This design was run with a modified .lib file in place of the original IHP SG13G2 PDK's. Gate delays, capacitances and power were changed (see the excerpt below), so these are not the results of the original IHP SG13G2. The PDK's .lef, .gds and wire RC files are unchanged.

### src/rtl/rt_rx_pkg.sv
// rtl/rt_rx_pkg.sv - shared types for the router output-port receiver
// Purpose: receiver FSM state encoding, byte width and the FIFO entry type.
// Ports: none (package).
`timescale 1ns/1ps
package rt_rx_pkg;

    localparam int BYTE_W = 8;

    typedef enum logic [1:0] {
        IDLE = 2'd0,
        RECV = 2'd1,
        DROP = 2'd2
    } rx_state_e;

    typedef struct packed {
        logic              last;
        logic [BYTE_W-1:0] data;
    } rx_byte_t;

endpackage

### src/rtl/rt_sync_fifo.sv
// rtl/rt_sync_fifo.sv - synchronous show-ahead FIFO
// Purpose: single-clock FIFO whose head entry is visible on rd_data while not empty.
// Ports:
//   clock, reset       : rising-edge clock, synchronous active-high reset
//   wr_en, wr_data     : push request and entry; ignored when full unless a pop happens too
//   rd_en              : pop request; ignored when empty
//   rd_data            : head entry (zero while empty)
//   full, empty        : occupancy flags
`timescale 1ns/1ps
module rt_sync_fifo #(
    parameter int WIDTH = 9,
    parameter int DEPTH = 16
) (
    input  logic             clock,
    input  logic             reset,
    input  logic             wr_en,
    input  logic [WIDTH-1:0] wr_data,
    input  logic             rd_en,
    output logic [WIDTH-1:0] rd_data,
    output logic             full,
    output logic             empty
);

    localparam int AW = (DEPTH > 1) ? $clog2(DEPTH) : 1;
    localparam logic [AW:0] DEPTH_C = DEPTH[AW:0];

    logic [WIDTH-1:0] mem_q [DEPTH];
    logic [AW-1:0]    wr_ptr_q, wr_ptr_d;
    logic [AW-1:0]    rd_ptr_q, rd_ptr_d;
    logic [AW:0]      count_q, count_d;
    logic             do_wr, do_rd;

    assign empty = (count_q == '0);
    assign full  = (count_q == DEPTH_C);

    // A pop frees the slot the push lands in, so a full FIFO may still accept.
    assign do_rd = rd_en && !empty;
    assign do_wr = wr_en && (!full || do_rd);

    // Forced to zero when empty so stale storage never shows on the outputs.
    assign rd_data = empty ? '0 : mem_q[rd_ptr_q];

    always_comb begin
        wr_ptr_d = wr_ptr_q;
        rd_ptr_d = rd_ptr_q;
        count_d  = count_q;
        if (do_wr) begin
            wr_ptr_d = wr_ptr_q + 1'b1;
        end
        if (do_rd) begin
            rd_ptr_d = rd_ptr_q + 1'b1;
        end
        if (do_wr && !do_rd) begin
            count_d = count_q + 1'b1;
        end else if (do_rd && !do_wr) begin
            count_d = count_q - 1'b1;
        end
    end

    always_ff @(posedge clock) begin
        if (reset) begin
            wr_ptr_q <= '0;
            rd_ptr_q <= '0;
            count_q  <= '0;
        end else begin
            wr_ptr_q <= wr_ptr_d;
            rd_ptr_q <= rd_ptr_d;
            count_q  <= count_d;
        end
    end

    always_ff @(posedge clock) begin
        if (do_wr) begin
            mem_q[wr_ptr_q] <= wr_data;
        end
    end

endmodule

### src/rtl/rt_out_receiver.sv
// rtl/rt_out_receiver.sv - router output-port receiver
// Purpose: deserialises LSB-first frames from one router output channel into a
//          buffered valid/ready byte stream with end-of-packet marking.
// Ports:
//   clock, reset          : rising-edge clock, synchronous active-high reset
//   dout, valido_n        : serial bit and its active-low qualifier
//   frameo_n              : active-low frame, high on the cycle of the last bit
//   m_valid/m_ready       : byte stream handshake, show-ahead
//   m_data, m_last        : byte value and end-of-packet flag
//   err_partial           : one-cycle pulse, frame ended mid-byte
//   overflow              : sticky, a byte was lost to a full FIFO
//   pkt_cnt               : packets completed cleanly, wraps
`timescale 1ns/1ps
module rt_out_receiver
    import rt_rx_pkg::*;
#(
    parameter int DEPTH = 16,
    parameter int CNT_W = 16
) (
    input  logic              clock,
    input  logic              reset,
    input  logic              dout,
    input  logic              valido_n,
    input  logic              frameo_n,
    output logic              m_valid,
    input  logic              m_ready,
    output logic [BYTE_W-1:0] m_data,
    output logic              m_last,
    output logic              err_partial,
    output logic              overflow,
    output logic [CNT_W-1:0]  pkt_cnt
);

    rx_state_e         state_q, state_d;
    logic [2:0]        bit_cnt_q, bit_cnt_d;
    logic [BYTE_W-1:0] shreg_q, shreg_d;
    logic              seen_q, seen_d;
    logic              err_q, err_d;
    logic              ovf_q, ovf_d;
    logic [CNT_W-1:0]  pkt_cnt_q, pkt_cnt_d;

    logic [BYTE_W-1:0] byte_asm;
    logic [2:0]        bits_after;
    logic              sample, frame_end, byte_done, lost, pop, clean_end;
    logic              fifo_full, fifo_empty;
    rx_byte_t          wr_byte, rd_byte;

    // The IDLE cycle that opens a frame already carries its first bit.
    assign sample    = !valido_n && ((state_q == RECV) || (state_q == IDLE && !frameo_n));
    assign frame_end = (state_q == RECV) && frameo_n;
    assign byte_done = sample && (bit_cnt_q == 3'd7);
    assign pop       = m_valid && m_ready;
    assign lost      = byte_done && fifo_full && !pop;
    assign bits_after = sample ? bit_cnt_q + 3'd1 : bit_cnt_q;
    assign wr_byte   = {frameo_n, byte_asm};

    always_comb begin
        byte_asm = shreg_q;
        byte_asm[bit_cnt_q] = dout;
    end

    rt_sync_fifo #(
        .WIDTH ($bits(rx_byte_t)),
        .DEPTH (DEPTH)
    ) u_fifo (
        .clock   (clock),
        .reset   (reset),
        .wr_en   (byte_done && !lost),
        .wr_data (wr_byte),
        .rd_en   (pop),
        .rd_data (rd_byte),
        .full    (fifo_full),
        .empty   (fifo_empty)
    );

    // State register
    always_ff @(posedge clock) begin
        if (reset) begin
            state_q   <= IDLE;
            bit_cnt_q <= '0;
            shreg_q   <= '0;
            seen_q    <= 1'b0;
            err_q     <= 1'b0;
            ovf_q     <= 1'b0;
            pkt_cnt_q <= '0;
        end else begin
            state_q   <= state_d;
            bit_cnt_q <= bit_cnt_d;
            shreg_q   <= shreg_d;
            seen_q    <= seen_d;
            err_q     <= err_d;
            ovf_q     <= ovf_d;
            pkt_cnt_q <= pkt_cnt_d;
        end
    end

    // Next-state logic
    always_comb begin
        state_d = state_q;
        case (state_q)
            IDLE: if (!frameo_n) state_d = RECV;
            RECV: begin
                // A loss on the frame's last cycle has nothing left to drop.
                if (lost) begin
                    state_d = frameo_n ? IDLE : DROP;
                end else if (frameo_n) begin
                    state_d = IDLE;
                end
            end
            DROP: if (frameo_n) state_d = IDLE;
            default: state_d = IDLE;
        endcase
    end

    // Datapath and outputs
    always_comb begin
        shreg_d   = sample ? byte_asm : shreg_q;
        // Partial bits are discarded whenever the frame is left.
        bit_cnt_d = (state_d == RECV) ? bits_after : 3'd0;
        seen_d    = (state_d == RECV) && (seen_q || sample);
        // Frames without a single valid bit end silently.
        clean_end = frame_end && !lost && (bits_after == 3'd0) && (seen_q || sample);
        err_d     = frame_end && (bits_after != 3'd0);
        ovf_d     = ovf_q || lost;
        pkt_cnt_d = pkt_cnt_q;
        if (clean_end) begin
            pkt_cnt_d = pkt_cnt_q + 1'b1;
        end
    end

    assign m_valid     = !fifo_empty;
    assign m_data      = rd_byte.data;
    assign m_last      = rd_byte.last;
    assign err_partial = err_q;
    assign overflow    = ovf_q;
    assign pkt_cnt     = pkt_cnt_q;

endmodule

### config.mk
export PLATFORM = ihp-sg13g2
export DESIGN_NAME = rt_out_receiver
export DESIGN_NICKNAME = d
export VERILOG_FILES = /design/src/rtl/rt_rx_pkg.sv /design/src/rtl/rt_sync_fifo.sv /design/src/rtl/rt_out_receiver.sv
export SDC_FILE = /design/constraint.sdc
export NUM_CORES = 1
export LEC_CHECK = 0
export BUFFER_PORTS_ARGS = -buffer_cell sg13g2_buf_4
export CAP_MARGIN = 20
export CORE_MARGIN = 20
export CORE_UTILIZATION = 41
export CTS_CLUSTER_DIAMETER = 150
export DETAILED_ROUTE_END_ITERATION = 8
export LIB_FILES = /design/modified/sg13g2_stdcell_typ_1p20V_25C.lib
export PLACE_DENSITY = 0.59
export SLEW_MARGIN = 20
export SYNTH_ARGS = -nofsm -noshare
export SYNTH_HDL_FRONTEND = slang
export SYNTH_SLANG_ARGS = --single-unit
### constraint.sdc
create_clock -name clock -period 1.43 [get_ports clock]
set_input_delay 0 -clock clock [delete_from_list [all_inputs] [get_ports clock]]
set_output_delay 0 -clock clock [all_outputs]
set_load 0.05 [all_outputs]
### ihp-sg13g2_excerpts/config.mk
# Some lines of ihp-sg13g2/config.mk
# A value set with ?= is a default, which the design's own settings replace.
export DONT_USE_CELLS += \
sg13g2_lgcp_1 \
sg13g2_sighold \
sg13g2_slgcp_1 \
sg13g2_dfrbp_2
export MIN_ROUTING_LAYER    ?= Metal2
export MAX_ROUTING_LAYER    ?= Metal5
### ihp-sg13g2_excerpts/tech.lef
# Some lines of ihp-sg13g2/lef/sg13g2_tech.lef
LAYER Metal2
  TYPE ROUTING ;
  DIRECTION VERTICAL ;
  PITCH 0.48 ;
  WIDTH 0.20 ;
END Metal2
LAYER Metal3
  TYPE ROUTING ;
  DIRECTION HORIZONTAL ;
  PITCH 0.42 ;
  WIDTH 0.20 ;
END Metal3
LAYER Metal4
  TYPE ROUTING ;
  DIRECTION VERTICAL ;
  PITCH 0.48 ;
  WIDTH 0.20 ;
END Metal4
LAYER Metal5
  TYPE ROUTING ;
  DIRECTION HORIZONTAL ;
  PITCH 0.42 ;
  WIDTH 0.20 ;
END Metal5
# Some lines of ihp-sg13g2/lef/sg13g2_stdcell.lef
SITE CoreSite
  CLASS CORE ;
  SIZE 0.48 BY 3.78 ;
END CoreSite
### ihp-sg13g2_excerpts/setRC.tcl
# Some lines of ihp-sg13g2/setRC.tcl
# Resistance in kohm and capacitance in pF, per um of wire. Final timing uses extracted values instead.
set_layer_rc -layer Metal2 -resistance 2.53519E-03 -capacitance 1.69121E-04
set_layer_rc -layer Metal3 -resistance 1.54329E-03 -capacitance 1.82832E-04
set_layer_rc -layer Metal4 -resistance 6.31424E-04 -capacitance 1.66454E-04
set_layer_rc -layer Metal5 -resistance 6.84051E-04 -capacitance 8.57431E-05
set_wire_rc -signal -resistance 2.07259E-03 -capacitance 1.73072E-04
set_wire_rc -clock -resistance 2.48603E-03 -capacitance 1.44812E-04
### ihp-sg13g2_excerpts/modified/cells.lib
/* modified .lib (not the original values) */
/* An excerpt, not the whole library; the values are the modified ones that the flow read. It holds,
   for a selection of cell families, the type with the most total area after synthesis of the first
   run. It also covers part of the worst setup path after layout of the first run. Delay tables are
   given for some arcs of that path, cut to the rows and columns near its slews and loads. Where
   several tables fit an arc's edges, the slowest sets its delay; tables that set no delay on this
   path are left out. Further tables are examples, with their first few index points only.
   Everything else is left out. */
/* /design/modified/sg13g2_stdcell_typ_1p20V_25C.lib (modified) */
library (sg13g2_stdcell_typ_1p20V_25C) {
  delay_model : table_lookup;
  capacitive_load_unit (1,pf);
  leakage_power_unit : "1pW";
  time_unit : "1ns";
  voltage_unit : "1V";
  nom_voltage : 1.2;
  power_lut_template (POWER_7x7ds1) {
    variable_1 : input_transition_time;
    variable_2 : total_output_net_capacitance;
  }
  lu_table_template (TIMING_DELAY_7x7ds1) {
    variable_1 : input_net_transition;
    variable_2 : total_output_net_capacitance;
  }
  power_lut_template (passive_POWER_7x1ds1) {
    variable_1 : input_transition_time;
  }
  cell (sg13g2_a21oi_1) {
    area : 9.072;
    cell_leakage_power : 152.254;
    pin (Y) {
      direction : "output";
      function : "!((A1*A2)+B1)";
      max_capacitance : 0.3;
      timing () {
        related_pin : "B1";
        timing_sense : negative_unate;
        timing_type : combinational;
        when : "(A1 * !A2)";
        cell_fall (TIMING_DELAY_7x7ds1) {
          index_1 ("0.0186, 0.0966");
          index_2 ("0.001, 0.0234");
          values ( \
            "0.0133567, 0.0446119", \
            "0.0264291, 0.0723138" \
          );
        }
      }
      internal_power () {
        related_pin : "B1";
        rise_power (POWER_7x7ds1) {
          index_1 ("0.0186, 0.0966, 0.174");
          index_2 ("0.001, 0.0234");
          values ( \
            "0.00213864, 0.00256534", \
            "0.00208195, 0.00232801", \
            "0.00222881, 0.00225501" \
          );
        }
      }
    }
    pin (A1) {
      direction : "input";
      capacitance : 0.00265225;
    }
    pin (A2) {
      direction : "input";
      capacitance : 0.00268355;
    }
    pin (B1) {
      direction : "input";
      capacitance : 0.0025329;
    }
  }
  cell (sg13g2_and2_1) {
    area : 9.072;
    cell_leakage_power : 185.774;
    pin (X) {
      direction : "output";
      function : "(A*B)";
      max_capacitance : 0.3;
      timing () {
        related_pin : "A";
        timing_sense : positive_unate;
        timing_type : combinational;
        cell_rise (TIMING_DELAY_7x7ds1) {
          index_1 ("0.0186, 0.0966");
          index_2 ("0.001, 0.0234, 0.039");
          values ( \
            "0.0411044, 0.0837508, 0.110847", \
            "0.0610621, 0.104312, 0.131361" \
          );
        }
      }
    }
    pin (A) {
      direction : "input";
      capacitance : 0.0021866;
    }
    pin (B) {
      direction : "input";
      capacitance : 0.00218106;
    }
  }
  cell (sg13g2_buf_1) {
    area : 7.2576;
    pin (X) {
      direction : "output";
      function : "A";
      max_capacitance : 0.3;
      timing () {
        related_pin : "A";
        timing_sense : positive_unate;
        timing_type : combinational;
        cell_rise (TIMING_DELAY_7x7ds1) {
          index_1 ("0.0966, 0.174, 0.3294");
          index_2 ("0.0648, 0.108, 0.18");
          values ( \
            "0.158814, 0.231014, 0.351106", \
            "0.171767, 0.243871, 0.364144", \
            "0.190678, 0.262697, 0.382854" \
          );
        }
      }
    }
    pin (A) {
      direction : "input";
      capacitance : 0.00183335;
    }
  }
  cell (sg13g2_buf_2) {
    area : 9.072;
    cell_leakage_power : 252.348;
    pin (X) {
      direction : "output";
      function : "A";
      max_capacitance : 0.6;
    }
    pin (A) {
      direction : "input";
      capacitance : 0.0021216;
    }
  }
  cell (sg13g2_dfrbpq_1) {
    area : 48.9888;
    cell_leakage_power : 510.516;
    pin (Q) {
      direction : "output";
      function : "IQ";
      max_capacitance : 0.3;
      timing () {
        related_pin : "CLK";
        timing_sense : non_unate;
        timing_type : rising_edge;
        cell_rise (TIMING_DELAY_7x7ds1) {
          index_1 ("0.0186, 0.0966, 0.174");
          index_2 ("0.039, 0.0648");
          values ( \
            "0.161572, 0.205413", \
            "0.184912, 0.228534", \
            "0.200489, 0.244105" \
          );
        }
      }
    }
    pin (CLK) {
      direction : "input";
      capacitance : 0.00240962;
      internal_power () {
        rise_power (passive_POWER_7x1ds1) {
          index_1 ("0.0186, 0.0966");
          values ( \
            "0.00938978, 0.00906142" \
          );
        }
      }
    }
    pin (D) {
      direction : "input";
      capacitance : 0.00123507;
    }
    pin (RESET_B) {
      direction : "input";
      capacitance : 0.00442539;
    }
    ff (IQ,IQN) {
      clear : "RESET_B'";
      clocked_on : "CLK";
      next_state : "D";
    }
  }
  cell (sg13g2_inv_1) {
    area : 5.4432;
    cell_leakage_power : 105.845;
    pin (Y) {
      direction : "output";
      function : "!(A)";
      max_capacitance : 0.3;
      timing () {
        related_pin : "A";
        timing_sense : negative_unate;
        timing_type : combinational;
        cell_rise (TIMING_DELAY_7x7ds1) {
          index_1 ("0.0186, 0.0966, 0.174");
          index_2 ("0.001, 0.0234");
          values ( \
            "0.0113106, 0.0466933", \
            "0.0219084, 0.0700585", \
            "0.0272026, 0.0885665" \
          );
        }
      }
    }
    pin (A) {
      direction : "input";
      capacitance : 0.00197854;
    }
  }
  cell (sg13g2_mux4_1) {
    area : 38.1024;
    cell_leakage_power : 999.696;
    pin (X) {
      direction : "output";
      function : "(A0*(!S0*!S1))+(A1*(S0*!S1))+(A2*(!S0*S1))+(A3*(S0*S1))";
      max_capacitance : 0.3;
      timing () {
        related_pin : "S0";
        timing_sense : positive_unate;
        timing_type : combinational;
        when : "(!A2 * A3 * S1)";
        cell_rise (TIMING_DELAY_7x7ds1) {
          index_1 ("0.174, 0.3294");
          index_2 ("0.001, 0.0234");
          values ( \
            "0.112538, 0.16205", \
            "0.138554, 0.190447" \
          );
        }
      }
      internal_power () {
        related_pin : "S1";
        rise_power (POWER_7x7ds1) {
          index_1 ("0.0186, 0.0966, 0.174");
          index_2 ("0.001, 0.0234");
          values ( \
            "0.00446188, 0.0046414", \
            "0.00463792, 0.00485536", \
            "0.00480109, 0.00496555" \
          );
        }
      }
    }
    pin (A0) {
      direction : "input";
      capacitance : 0.00272675;
    }
    pin (A1) {
      direction : "input";
      capacitance : 0.00270455;
    }
    pin (A2) {
      direction : "input";
      capacitance : 0.00272543;
    }
    pin (A3) {
      direction : "input";
      capacitance : 0.00278595;
    }
    pin (S0) {
      direction : "input";
      capacitance : 0.0080838;
    }
    pin (S1) {
      direction : "input";
      capacitance : 0.00491769;
    }
  }
  cell (sg13g2_nand2_1) {
    area : 7.2576;
    cell_leakage_power : 144.617;
    pin (Y) {
      direction : "output";
      function : "!(A*B)";
      max_capacitance : 0.3;
      timing () {
        related_pin : "A";
        timing_sense : negative_unate;
        timing_type : combinational;
        cell_rise (TIMING_DELAY_7x7ds1) {
          index_1 ("0.0186, 0.0966");
          index_2 ("0.001, 0.0234, 0.039");
          values ( \
            "0.0115862, 0.0442988, 0.066349", \
            "0.0222899, 0.0660516, 0.0888884" \
          );
        }
      }
    }
    pin (A) {
      direction : "input";
      capacitance : 0.00207787;
    }
    pin (B) {
      direction : "input";
      capacitance : 0.00214425;
    }
  }
  cell (sg13g2_nor2_1) {
    area : 7.2576;
    cell_leakage_power : 131.848;
    pin (Y) {
      direction : "output";
      function : "!(A+B)";
      max_capacitance : 0.3;
    }
    pin (A) {
      direction : "input";
      capacitance : 0.00297987;
    }
    pin (B) {
      direction : "input";
      capacitance : 0.00286068;
    }
  }
  cell (sg13g2_nor2b_1) {
    area : 9.072;
    pin (Y) {
      direction : "output";
      function : "!(A+!B_N)";
      max_capacitance : 0.3;
      timing () {
        related_pin : "B_N";
        timing_sense : positive_unate;
        timing_type : combinational;
        cell_rise (TIMING_DELAY_7x7ds1) {
          index_1 ("0.0186, 0.0966, 0.174");
          index_2 ("0.001, 0.0234");
          values ( \
            "0.0517612, 0.146303", \
            "0.0759089, 0.170629", \
            "0.0914321, 0.186283" \
          );
        }
      }
    }
    pin (A) {
      direction : "input";
      capacitance : 0.00286501;
    }
    pin (B_N) {
      direction : "input";
      capacitance : 0.00222061;
    }
  }
  cell (sg13g2_o21ai_1) {
    area : 9.072;
    cell_leakage_power : 182.362;
    pin (Y) {
      direction : "output";
      function : "!((A1+A2)*B1)";
      max_capacitance : 0.3;
      timing () {
        related_pin : "A2";
        timing_sense : negative_unate;
        timing_type : combinational;
        cell_rise (TIMING_DELAY_7x7ds1) {
          index_1 ("0.0186, 0.0966, 0.174");
          index_2 ("0.001, 0.0234");
          values ( \
            "0.0415235, 0.153618", \
            "0.0624072, 0.178914", \
            "0.0770648, 0.203624" \
          );
        }
      }
    }
    pin (A1) {
      direction : "input";
      capacitance : 0.00296696;
    }
    pin (A2) {
      direction : "input";
      capacitance : 0.00293973;
    }
    pin (B1) {
      direction : "input";
      capacitance : 0.00282447;
    }
  }
  cell (sg13g2_or3_1) {
    area : 12.7008;
    cell_leakage_power : 169.473;
    pin (X) {
      direction : "output";
      function : "(A+B+C)";
      max_capacitance : 0.3;
      timing () {
        related_pin : "A";
        timing_sense : positive_unate;
        timing_type : combinational;
        cell_rise (TIMING_DELAY_7x7ds1) {
          index_1 ("0.0186, 0.0966");
          index_2 ("0.001, 0.0234, 0.039");
          values ( \
            "0.0406705, 0.0832841, 0.110821", \
            "0.0664285, 0.109291, 0.136803" \
          );
        }
      }
    }
    pin (A) {
      direction : "input";
      capacitance : 0.00186785;
    }
    pin (B) {
      direction : "input";
      capacitance : 0.00181989;
    }
    pin (C) {
      direction : "input";
      capacitance : 0.00173022;
    }
  }
  cell (sg13g2_tiehi) {
    area : 7.2576;
    cell_leakage_power : 80.7119;
    pin (L_HI) {
      direction : "output";
      function : "1";
    }
  }
  cell (sg13g2_xor2_1) {
    area : 14.5152;
    cell_leakage_power : 271.681;
    pin (X) {
      direction : "output";
      function : "(A^B)";
      max_capacitance : 0.3;
      timing () {
        related_pin : "A";
        timing_sense : non_unate;
        timing_type : combinational;
        cell_rise (TIMING_DELAY_7x7ds1) {
          index_1 ("0.0186, 0.0966, 0.174");
          index_2 ("0.001, 0.0234, 0.039");
          values ( \
            "0.0293631, 0.0953335, 0.140516", \
            "0.0436698, 0.111883, 0.157214", \
            "0.052425, 0.125815, 0.171524" \
          );
        }
      }
    }
    pin (A) {
      direction : "input";
      capacitance : 0.0053431;
    }
    pin (B) {
      direction : "input";
      capacitance : 0.00477612;
    }
  }
}
(results with the modified .lib)
## Yosys cells after proc, flatten, opt, wreduce, memory -nomap -nowiden

Memories as Yosys holds them, arrays and structs flattened. A register that Yosys moved wholly into a read port is not among the register bits.
Index checks and enable logic that the tools add are counted.

- Memory bits (writable): 144
- Logic and storage cells: 77
- Input port bits: 6
- Register bits after elaboration: 45
- Output and inout port bits: 28
- Memories: 1

Memory list:

| memory | words | bits a word | rd ports | clocked after Yosys merged registers in | write ports | RTL line | source |
|---|---|---|---|---|---|---|---|
| u_fifo.mem_q | 16 | 9 | 1 | 1 | 1 | rt_sync_fifo.sv:27 | `logic [WIDTH-1:0] mem_q [DEPTH];` |

- Equality and inequality tests: 5
- Magnitude comparators: 2
- Reductions and logical operators: 36
- Muxes and demuxes: 16
- Add/sub/neg operators: 6
- Bitwise gates (word level): 1

Operators with widths:

| operator | count |
|---|---|
| 1-bit logical AND | 18 |
| 16-bit by 1-bit adder with 16-bit output (second input constant) | 1 |
| 5-bit two-way mux | 2 |
| 9-bit two-way mux | 1 |
| 4-bit by 1-bit adder with 4-bit output (second input constant) | 2 |
| 8-bit bitwise mux | 1 |
| 1-bit zero test | 8 |
| 2-bit two-way mux | 4 |
| 4-bit two-way mux | 2 |
| 2-bit case mux with 3 select lines | 1 |
| 5-bit by 1-bit adder with 5-bit output (second input constant) | 1 |
| 5-bit equality test (second input constant) | 1 |
| 5-bit zero test | 1 |
| 5-bit by 1-bit subtractor with 5-bit output (second input constant) | 1 |
| 2-bit by 1-bit equality test with 1-bit output (second input constant) | 2 |
| 1-bit logical OR | 4 |
| 3-bit by 4-bit < comparator with 1-bit output (second input constant) | 1 |
| 3-bit by 1-bit adder with 3-bit output (second input constant) | 1 |
| 1-bit demux with 3-bit select | 1 |
| 3-bit equality test (second input constant) | 1 |
| 3-bit by 1-bit greater-or-equal comparator with 1-bit output (second input constant) | 1 |
| 3-bit zero test | 1 |
| 1-bit two-way mux | 3 |
| 3-bit two-way mux | 1 |
| 6 further kinds | 6 |

## Logic depth before layout (Yosys ltp)

Gate-level depths: netlist of the first run.

- Word-level depth: 14
- Gate-level depth with buffers: 10
- Mapped depth without buffers: 5

## By module

From an unflattened synthesis of the first run, not the netlist that was laid out.

- Cell total of the unflattened synthesis: 756
- Area, all modules: 17445.4 µm²

Modules (own cells, without submodules):

| module | instances | cells each | seq. area each (µm²) | area each (µm²) |
|---|---|---|---|---|
| rt_sync_fifo | 1 | 554 | 7887.2 | 14186.8 |
| rt_out_receiver | 1 | 202 | 1567.6 | 3258.6 |

## Least setup slack after synthesis of the first run

Ideal clock, no wire load.

- Path kind: flip-flop to output port
- From: register (tool-made name)
- To: output port m_data[5]
- Cell stages (with the launch flop): 7
- Required time: 1.430 ns
- Setup slack: 0.646 ns
- Path buffers: 2
- Arrival time: 0.784 ns
- Cells stage by stage: dfrbpq_1 buf_1 buf_1 mux4_1 nor2b_1 a21oi_1 o21ai_1

RTL lines:

| item | RTL line | source |
|---|---|---|
| end: declaration | rt_out_receiver.sv:27 | `output logic [BYTE_W-1:0] m_data,` |

## Cells and area after synthesis of the first run, for the excerpt's cell types

Instances and area:

| cell type | count | total area (µm²) |
|---|---|---|
| dfrbpq_1 | 193 | 9454.8 |
| mux4_1 | 36 | 1371.7 |
| a21oi_1 | 102 | 925.3 |
| o21ai_1 | 97 | 880.0 |
| nor2_1 | 103 | 747.5 |
| nand2_1 | 99 | 718.5 |
| buf_2 | 37 | 335.7 |
| buf_1 | 43 | 312.1 |
| nor2b_1 | 19 | 172.4 |
| xor2_1 | 9 | 130.6 |
| or3_1 | 10 | 127.0 |
| inv_1 | 17 | 92.5 |
| and2_1 | 8 | 72.6 |
| tiehi | 1 | 7.3 |
| other types (20) | 138 | 2024.8 |
| total | 912 | 17372.8 |

## Slew, load and delay along the final worst setup path of the first run

Loads are pin plus wire capacitance. Wire resistance can move a delay away from a plain table lookup.

- Path kind: flip-flop to output port
- Clock arrival at the launching flip-flop: 0.1883 ns

Arc by arc:

| cell type | pins | edges | input wire delay (ns) | slew at the input (ns) | load (pF) | arc delay (ns) | arrival at the output (ns) |
|---|---|---|---|---|---|---|---|
| dfrbpq_1 | CLK -> Q | rise -> rise | 0.0000 | 0.0156 | 0.0470 | 0.1731 | 0.3614 |
| buf_1 | A -> X | rise -> rise | 0.0012 | 0.1191 | 0.0976 | 0.2161 | 0.5787 |
| mux4_1 | S0 -> X | rise -> rise | 0.0026 | 0.2399 | 0.0036 | 0.1295 | 0.7109 |
| nor2b_1 | B_N -> Y | rise -> rise | 0.0000 | 0.0248 | 0.0041 | 0.0668 | 0.7778 |
| a21oi_1 | B1 -> Y | rise -> fall | 0.0000 | 0.0441 | 0.0048 | 0.0237 | 0.8015 |
| o21ai_1 | A2 -> Y | fall -> rise | 0.0000 | 0.0357 | 0.0120 | 0.1016 | 0.9032 |
| buf_4 | A -> X | rise -> rise | 0.0002 | 0.1072 | 0.0541 | 0.0960 | 0.9994 |

- Arrival time: 1.0001 ns
- Required time: 1.4300 ns
- Setup slack: 0.4299 ns

(results with the modified .lib)
==> flow_metrics.tcl, run 1 <==
set metrics [dict create \
    final_layout_size_suffix_gt1_share_pct 8.26 \
    final_core_util_pct 49.7 \
    worst_path_largest_cell_delay_ns 0.22 \
    library_cell_used_as_clock_root_buffer "sg13g2_buf_8" \
    hold-worst-slack_ns 0.00687 \
    cell_internal_power_mw 9.65 \
    hold_path_depth 3 \
    finalWorstPathRequiredPeriod_ns 1.00 \
    power.share.switching_pct 16.9 \
    min-delay-path-class "in -> reg" \
    maxSlewHeadroom_pct 87.6 \
    hold_start "dout" \
    hold_violations 0 \
    grt_util_all_layers_pct 6.54 \
    synth_top_area_share_pct 54.4 \
    failed_checks "max-fanout violations" \
    cell_leakage_power_nw 1940 \
    fmaxAchievable_ghz 1.00 \
    pins_over_their_fanout_limit 1 \
    ant_nets 0 \
    starting_density_of_the_core_pct 42.2 \
    metal3_wirelength_mm 13.6 \
    dp_hpwl_mm 22.2 \
    synth_cells 912 \
    outcome "complete, but fails checks" \
    timing.final.crit_share_pct 69.9 \
    die_w_um 246 \
    max_slew_vio_count 0 \
    max-clock-path-buffers 3 \
    synthFlopType "sg13g2_dfrbpq_1" \
    p_sw_mw 1.96 \
    r2r.worst_path.cells 6 \
    cp.required_ns 1.43 \
    inserted_clock_buffers 49 \
    chipHeight_um 246 \
    yosysMostFrequentCell "sg13g2_dfrbpq_1" \
    tritoncts "done" \
    ys_types 34 \
    synthToLayoutAreaGrowth_pct 17.8 \
    num-nets-final 1194 \
    worst-slew-pin-transition_ns 0.312 \
    maximum_number_of_pins_on_one_net_before_global_route_repair 17 \
    ffs_latches_synth 193 \
    critical_path.cell_chain "buf_1 -> mux4_1 -> nor2b_1 -> a21oi_1 -> o21ai_1 -> buf_4" \
    synth_seq_area_share_pct 54.4 \
    setup.worst_path.start_class "flip-flop" \
    gp_congestion 0.505 \
    r2r_start "bit_cnt_q[0]" \
    global_route_wire_length_before_repair_mm 46.8 \
    metal4WireLength_um 179 \
    antenna-diode-count 0 \
    post_cts.repair.setup_buffers 0 \
    p_comb_share_pct 6.4 \
    cp_slowest_cell "sg13g2_buf_1" \
    clock-skew-final_ns 0.00495 \
    insertion_delay_ns 0.19 \
    worstPathMaxFanout 8 \
    number_of_global_route_vias_before_repair 7195 \
    rsz0062_at_grt "no" \
    synth_top_cells_by_count "193 x sg13g2_dfrbpq_1, 103 x sg13g2_nor2_1, 102 x sg13g2_a21oi_1" \
    placeable_core_region_um2 41200 \
    cts.sink_count 193 \
    finalSetupViolations 0 \
    rows 53 \
    numPortBuffers 33 \
    cts.htree.levels 5 \
    vias_per_cell 5.72 \
    crit_path_end_kind "output pin" \
    top_signal_layer_used "Metal5" \
    p_per_area_nw_per_um2 567 \
    crit_type "reg -> out" \
    drt_drc_violations_left 0 \
    timing.reg2reg.setup_slack_ns 0.47 \
    yosys.area.top_type "sg13g2_dfrbpq_1" \
    yosys_warnings 1 \
    power_frac_seq_pct 55.0 \
    detailedRoute.firstIterationViolations 220 \
    post_synth_instance_area_um2 17400 \
    proportion_of_power_drawn_by_the_clock_network_pct 38.6 \
    fillCellCount 2309 \
    drv.max_cap_violation_count 0 \
    routedWlPerCell_um 24.5 \
    synth.avg_cell_area_um2 19.0 \
    drt_wl_total_mm 29.1 \
    fp.dieArea_um2 60400 \
    hold_path_end "u_fifo.mem_q[1][7]" \
    post_synth_main_area_contributors "sg13g2_dfrbpq_1 54%, sg13g2_mux4_1 7.9%, sg13g2_a21oi_1 5.3%, sg13g2_o21ai_1 5.1%, sg13g2_nor2_1 4.3%" \
    first_pass_iters 4 \
    reg2reg_to "u_fifo.mem_q[1][8]" \
    initial_antenna_violation_count 0 \
    well_tap_count 0 \
    peak_vdd_ir_mv 12.7 \
    pin_count 34 \
    clkSlewWorstSetupHoldPaths_ns 0.02 \
    route.layer.metal2.wl_mm 15.3 \
    crit_arrival_ns 1.00 \
    route.vias.total 6790 \
    finalSetupTns_ns 0 \
    gr-total-overflow 0 \
]
==> critical path, delay by kind of cell (launching register included) <==
family / cells / cell delay, ns
AOI/OAI and AO/OA: 2 / 0.12
buffers and inverters: 2 / 0.32
DFF: 1 / 0.17
muxes: 1 / 0.13
and+or+nand+nor: 1 / 0.07
==> cells by family after synthesis <==
logic type / Yosys count / synth area share (%)
other: 1 / 0.0418
buffers and inverters: 112 / 6.44
multiplexers: 66 / 11.0
XOR/XNOR: 11 / 0.919
flip-flops: 193 / 54.4
AND/OR/NAND/NOR: 326 / 16.5
AO/OA/AOI/OAI: 203 / 10.7
==> placed cells by master (no fill, tap or decap), drive strengths merged, types with 5 or more instances in the layout <==
master	n
dfrbpq	193
tiehi	193
buf	173
nor2	104
a21oi	102
nand2	99
o21ai	97
mux4	36
mux2	30
nand4	21
nor2b	19
inv	17
nand3	15
nor3	13
nor4	11
or3	10
xor2	9
and2	8
nand3b	7
and3	5
dlygate4sd3	5
==> how the worst max path moves through the flow <==
stage | end | slack, ns | depth (start not counted)
2_1_floorplan | m_data[5] | 0.65 | 6
5_1_grt | m_data[7] | 0.31 | 7
3_5_place_dp | u_fifo.mem_q[1][8] | 0.48 | 6
3_3_place_gp | u_fifo.mem_q[1][8] | 0.51 | 6
6_report | m_data[5] | 0.43 | 6
4_1_cts | m_data[7] | 0.38 | 7
==> area by class of cell <==
cell class              count  area (um2)  area share (%)
repair buffers            128        1220            5.96
clock buffers              50        1510            7.39
multi-input cells         606        6790            33.2
inverters                  17        92.5           0.452
flip-flops and latches    193        9450            46.2
tie cells                 193        1400            6.84
==> through the flow <==
step | instances | power [mW] | cell area [um2] | worst slack [ns]
2_1_floorplan | 1104 | 6.98 | 18800 | 0.646
3_3_place_gp | 1132 | 7.16 | 18900 | 0.505
3_5_place_dp | 1132 | 7.17 | 18900 | 0.475
4_1_cts | 1187 | 11.7 | 20500 | 0.385
5_1_grt | 1187 | 12.0 | 20500 | 0.310
6_report | 1187 | 11.6 | 20500 | 0.430
==> power by group through the flow <==
| stage | clock network, mW | registers (mW) | logic (mW) |
|---|---|---|---|
| after global placement | 0 | 6.41 | 0.752 |
| after CTS | 4.54 | 6.38 | 0.760 |
| after global routing | 4.75 | 6.39 | 0.838 |
| after detailed placement | 0 | 6.41 | 0.752 |
| after floorplan | 0 | 6.37 | 0.610 |
| final | 4.48 | 6.38 | 0.748 |
==> state kept, by name (all words and copies together) (netlist names), named ones only <==
name and cells:
err_partial 1, u_fifo.mem_q 144, state_q 2, u_fifo.count_q 5, u_fifo.wr_ptr_q 4, shreg_q 8, bit_cnt_q 3, overflow 1
seen_q 1, pkt_cnt 16, u_fifo.rd_ptr_q 4
==> per-layer routing <==
layer | up-vias | GRT usage [%]
Metal5 | - | 0
Metal4 | 2 | 0
Metal3 | 44 | 11.2
Metal2 | 3030 | 15.4
Metal1 | 3714 | -
==> timing repair <==
action                                 4_1_cts  5_1_grt
endpoints found under the hold margin       20        0
gates resized for setup                      0        0
hold buffers                                 5        0
No activity file was read; power rests on OpenSTA's default activity.
==> inputs of run 2 (changes only) <==
--- a/config.mk
+++ b/config.mk
@@ -12,7 +12,7 @@
 export CTS_CLUSTER_DIAMETER = 150
 export DETAILED_ROUTE_END_ITERATION = 8
 export LIB_FILES = /design/modified/sg13g2_stdcell_typ_1p20V_25C.lib
-export PLACE_DENSITY = 0.59
+export PLACE_DENSITY = 0.62
 export SLEW_MARGIN = 20
 export SYNTH_ARGS = -nofsm -noshare
 export SYNTH_HDL_FRONTEND = slang
==> constraint.sdc (replaced) <==
create_clock -name clock -period 0.9 [get_ports clock]
set_input_delay 0 -clock clock [delete_from_list [all_inputs] [get_ports clock]]
set_output_delay 0 -clock clock [all_outputs]
set_load 0.05 [all_outputs]
(results with the modified .lib)
==> flow_metrics.tcl, run 2 (synthesis gave the netlist of run 1 again) <==
set metrics [dict create \
    proportion_of_power_drawn_by_the_clock_network_pct 38.2 \
    first_pass_iters 4 \
    insertion_delay_ns 0.21 \
    largest_register_ffs 144 \
    finalSetupTns_ns 0 \
    initial_antenna_violation_count 0 \
    hold_violations 0 \
    clkSlewWorstSetupHoldPaths_ns 0.02 \
    detailedRoute.firstIterationViolations 306 \
    peak_vdd_ir_mv 15.5 \
    pins_over_their_fanout_limit 1 \
    max_slew_vio_count 0 \
    crit_path_end_kind "output pin" \
    outcome "complete, but fails checks" \
    cp.required_ns 0.90 \
    setup.worst_path.start_class "flip-flop" \
    crit_arrival_ns 0.86 \
    min-delay-path-class "in -> reg" \
    fmaxAchievable_ghz 1.16 \
    vias_per_cell 5.70 \
    maximum_number_of_pins_on_one_net_before_global_route_repair 17 \
    worst-slew-pin-transition_ns 0.234 \
    p_comb_share_pct 7.8 \
    drv.max_cap_violation_count 0 \
    chipHeight_um 246 \
    inserted_clock_buffers 49 \
    max-clock-path-buffers 3 \
    num-nets-final 1238 \
    largest_register "u_fifo.mem_q" \
    worstPathMaxFanout 6 \
    finalSetupViolations 0 \
    antenna-diode-count 0 \
    p_per_area_nw_per_um2 893 \
    gr-total-overflow 0 \
    die_w_um 246 \
    dp_hpwl_mm 24.1 \
    number_of_global_route_vias_before_repair 7291 \
    drt_wl_total_mm 31.3 \
    power.share.switching_pct 17.4 \
    starting_density_of_the_core_pct 42.2 \
    crit_type "reg -> out" \
    grt_util_all_layers_pct 6.88 \
    drt_drc_violations_left 0 \
    well_tap_count 0 \
    global_route_wire_length_before_repair_mm 48.4 \
    layout_commonest_cell "sg13g2_tiehi" \
    finalWorstPathRequiredPeriod_ns 0.859 \
    fp.dieArea_um2 60400 \
    routedWlPerCell_um 25.4 \
    pin_count 34 \
    rsz0062_at_grt "yes" \
    ant_nets 0 \
    cts.htree.levels 5 \
    hold-worst-slack_ns 0.0997 \
    cell_leakage_power_nw 1910 \
    p_sw_mw 3.26 \
    final_core_util_pct 51.1 \
    rows 53 \
    timing.final.crit_share_pct 95.5 \
    maxSlewHeadroom_pct 90.7 \
    failed_checks "max-fanout violations" \
    cell_internal_power_mw 15.5 \
    synthToLayoutAreaGrowth_pct 21.1 \
    tritoncts "done" \
    mostFrequentLayoutCells "193 x sg13g2_tiehi, 189 x sg13g2_dfrbpq_1, 103 x sg13g2_nor2_1, 99 x sg13g2_nand2_1, 98 x sg13g2_a21oi_1" \
    cts.sink_count 193 \
    power_frac_seq_pct 54.0 \
    final_layout_size_suffix_gt1_share_pct 11.8 \
    placeable_core_region_um2 41200 \
    clock-skew-final_ns 0.0241 \
    gp_congestion 0.512 \
    route.vias.total 7015 \
    library_cell_used_as_clock_root_buffer "sg13g2_buf_8" \
    numPortBuffers 33 \
]
[run 2: cell types whose count changed in the layout (fill, tap and decap cells not counted), sizes merged]
cell and change:
buf +44
[run 2: per-layer routing]
metal | global-route usage (%) | vias to the layer above | wire, um
Metal5 | 0 | - | 0
Metal4 | 0 | 0 | 293
Metal3 | 11.3 | 60 | 14000
Metal2 | 16.8 | 3146 | 17000
Metal1 | - | 3809 | -
[run 2: path summary, 6_finish.rpt]
check / depth (start not counted) / slack [ns] / startpoint / to
max: 8 / 0.04 / flip-flop / m_data[5]
min: 3 / 0.1 / reset / u_fifo.wr_ptr_q[1]
min reg2reg: 2 / 0.16 / u_fifo.mem_q[12][1] / u_fifo.mem_q[12][1]
max reg2reg: 7 / 0.08 / bit_cnt_q[0] / pkt_cnt[7]
[run 2: stage by stage]
stage / setup slack, ns / instance area (um2) / cells / power (mW)
after floorplan: 0.116 / 18800 / 1104 / 11.1
after global placement: 0.0518 / 19200 / 1164 / 11.5
after detailed placement: 0.0417 / 19200 / 1164 / 11.5
after CTS: 0.00323 / 20800 / 1219 / 18.7
after global routing: -0.0705 / 21000 / 1231 / 19.4
final: 0.0406 / 21000 / 1231 / 18.8
[run 2: final cells by class]
type / instances / area, um2
Fill cell: 2272 / 20100
Sequential cell: 193 / 9460
Multi-Input combinational cell: 606 / 6820
Timing Repair Buffer: 172 / 1750
Clock buffer: 50 / 1510
Tie cell: 193 / 1400
Inverter: 17 / 92.5
[run 2: power groups by stage]
stage	combinational (mW)	clock, mW	sequential [mW]
6_report	1.47	7.17	10.1
5_1_grt	1.60	7.61	10.2
4_1_cts	1.32	7.25	10.2
3_5_place_dp	1.27	0	10.2
3_3_place_gp	1.27	0	10.2
2_1_floorplan	0.969	0	10.1
[run 2: critical path, cell delays in order (launching register included)]
cell and delay, ns:
sg13g2_dfrbpq_2 0.14, sg13g2_buf_1 0.05, sg13g2_buf_8 0.05, sg13g2_buf_2 0.05, sg13g2_mux4_1 0.13, sg13g2_nor2b_1 0.07
sg13g2_a21oi_1 0.02, sg13g2_o21ai_1 0.07, sg13g2_buf_4 0.08
[run 2: timing repair]
| item | 4_1_cts | 5_1_grt |
|---|---|---|
| hold buffers | 5 | 0 |
| gates resized for setup | 11 | 31 |
| setup buffers | 0 | 13 |
| endpoints found under the setup margin | 9 | 39 |
| hold endpoints to repair | 26 | 0 |
| pin swaps | 1 | 4 |
==> inputs of run 3 (changes only) <==
--- a/config.mk
+++ b/config.mk
@@ -12,6 +12,7 @@
 export CTS_CLUSTER_DIAMETER = 150
 export DETAILED_ROUTE_END_ITERATION = 8
 export LIB_FILES = /design/modified/sg13g2_stdcell_typ_1p20V_25C.lib
+export MAX_ROUTING_LAYER = Metal4
 export PLACE_DENSITY = 0.62
 export SLEW_MARGIN = 20
 export SYNTH_ARGS = -nofsm -noshare
(results with the modified .lib)
==> flow_metrics.tcl, run 3 (synthesis gave the netlist of run 1 again) <==
set metrics [dict create \
    outcome "complete, but fails checks" \
    final_core_util_pct 50.8 \
    p_comb_share_pct 7.4 \
    vias_per_cell 5.73 \
    min-delay-path-class "in -> reg" \
    drt_wl_total_mm 31.3 \
    clkSlewWorstSetupHoldPaths_ns 0.02 \
    power.share.switching_pct 17.5 \
    critical_path.cell_chain "buf_8 -> buf_4 -> mux4_1 -> mux2_1 -> nand2_1 -> o21ai_1 -> buf_4" \
    inserted_clock_buffers 49 \
    number_of_global_route_vias_before_repair 7346 \
    max-clock-path-buffers 3 \
    routedWlPerCell_um 25.6 \
    chipHeight_um 246 \
    largest_register_ffs 144 \
    rows 53 \
    p_sw_mw 3.27 \
    tritoncts "done" \
    die_w_um 246 \
    hold_violations 0 \
    path_delay_family "multiplexers" \
    placeable_core_region_um2 41200 \
    finalSetupViolations 0 \
    fp.dieArea_um2 60400 \
    maximum_number_of_pins_on_one_net_before_global_route_repair 17 \
    finalSetupTns_ns 0 \
    drt_drc_violations_left 0 \
    peak_vdd_ir_mv 15.6 \
    cts.htree.levels 5 \
    well_tap_count 0 \
    fmaxAchievable_ghz 1.21 \
    starting_density_of_the_core_pct 42.2 \
    numPortBuffers 33 \
    first_pass_iters 4 \
    max_slew_vio_count 0 \
    power_frac_seq_pct 54.2 \
    cp_slowest_cell "sg13g2_dfrbpq_2" \
    worstPathMaxFanout 6 \
    timing.final.crit_share_pct 92.1 \
    placed_area_um2 19200 \
    cell_internal_power_mw 15.4 \
    finalInstanceArea_um2 20900 \
    final_layout_size_suffix_gt1_share_pct 10.8 \
    pin_count 34 \
    antenna-diode-count 0 \
    detailedRoute.firstIterationViolations 325 \
    ant_nets 0 \
    worst-slew-pin-transition_ns 0.233 \
    layout_commonest_cell "sg13g2_tiehi" \
    most_frequent_cp_cell "sg13g2_buf_4" \
    pins_over_their_fanout_limit 1 \
    library_cell_used_as_clock_root_buffer "sg13g2_buf_8" \
    proportion_of_power_drawn_by_the_clock_network_pct 38.4 \
    crit_path_end_kind "output pin" \
    initial_antenna_violation_count 0 \
    cp.required_ns 0.90 \
    cell_leakage_power_nw 1910 \
    p_per_area_nw_per_um2 896 \
    dp_hpwl_mm 24.1 \
    maxSlewHeadroom_pct 90.7 \
    gp_congestion 0.627 \
    mostFrequentLayoutCells "193 x sg13g2_tiehi, 190 x sg13g2_dfrbpq_1, 103 x sg13g2_nor2_1, 100 x sg13g2_a21oi_1, 99 x sg13g2_nand2_1" \
    global_route_wire_length_before_repair_mm 48.6 \
    gr-total-overflow 0 \
    failed_checks "max-fanout violations" \
    synthToLayoutAreaGrowth_pct 20.3 \
    worst_path_largest_cell_delay_ns 0.15 \
    setup.worst_path.start_class "flip-flop" \
    crit_arrival_ns 0.83 \
    largest_register "u_fifo.mem_q" \
    num-nets-final 1231 \
    crit_type "reg -> out" \
    grt_util_all_layers_pct 9.55 \
    worstPathBufferInverterCount 3 \
    cts.sink_count 193 \
    clock-skew-final_ns 0.0126 \
    rsz0062_at_grt "yes" \
    drv.max_cap_violation_count 0 \
    route.vias.total 7015 \
    finalWorstPathRequiredPeriod_ns 0.829 \
    insertion_delay_ns 0.20 \
]
## run 3: through the flow
stage          total power [mW]  std cells  setup slack, ns  hold slack [ns]
6_report                   18.7       1224           0.0711            0.111
3_3_place_gp               11.5       1164           0.0518           0.0923
3_5_place_dp               11.5       1164           0.0417           0.0939
5_1_grt                    19.3       1224          -0.0194           0.0949
2_1_floorplan              11.1       1104            0.116           0.0556
4_1_cts                    18.7       1219          0.00323           0.0953
## run 3: final cells by class
class	count	area, um2
repair buffers	165	1630
multi-input cells	606	6810
fillers	2285	20300
inverters	17	92.5
flip-flops and latches	193	9460
clock buffers	50	1510
tie cells	193	1400
## run 3: power by group through the flow
stage	Combinational, mW	Sequential [mW]	Clock [mW]
5_1_grt	1.51	10.2	7.60
4_1_cts	1.32	10.2	7.25
3_3_place_gp	1.27	10.2	0
3_5_place_dp	1.27	10.2	0
2_1_floorplan	0.969	10.1	0
6_report	1.39	10.1	7.19
## run 3: worst reg2reg max path: stages (launching register included)
cell,delay (ns)
sg13g2_dfrbpq_1,0.14
sg13g2_and3_1,0.08
sg13g2_nand3_1,0.08
sg13g2_buf_1,0.09
sg13g2_nor4_2,0.19
sg13g2_buf_2,0.11
sg13g2_nor2_1,0.03
sg13g2_a21oi_1,0.04
## run 3: path summary, 6_finish.rpt
kind                       from             endpoint  slack [ns]  cells after the start
max                   flip-flop            m_data[2]        0.07                      7
max reg2reg        bit_cnt_q[0]  u_fifo.mem_q[11][2]        0.08                      7
min reg2reg  u_fifo.mem_q[4][8]   u_fifo.mem_q[4][8]        0.16                      2
min                       reset   u_fifo.wr_ptr_q[1]        0.11                      3
## run 3: routing by layer
metal	GRT usage, %	routed length (um)
Metal2	17.0	17100
Metal3	11.2	14000
Metal4	0	160
Metal5	-	0
## run 3: timing repair
action | CTS | global route
pin swaps | 1 | 3
hold endpoints to repair | 26 | 0
setup endpoints to repair | 9 | 13
setup buffers | 0 | 5
hold buffers | 5 | 0
resized for setup | 11 | 13
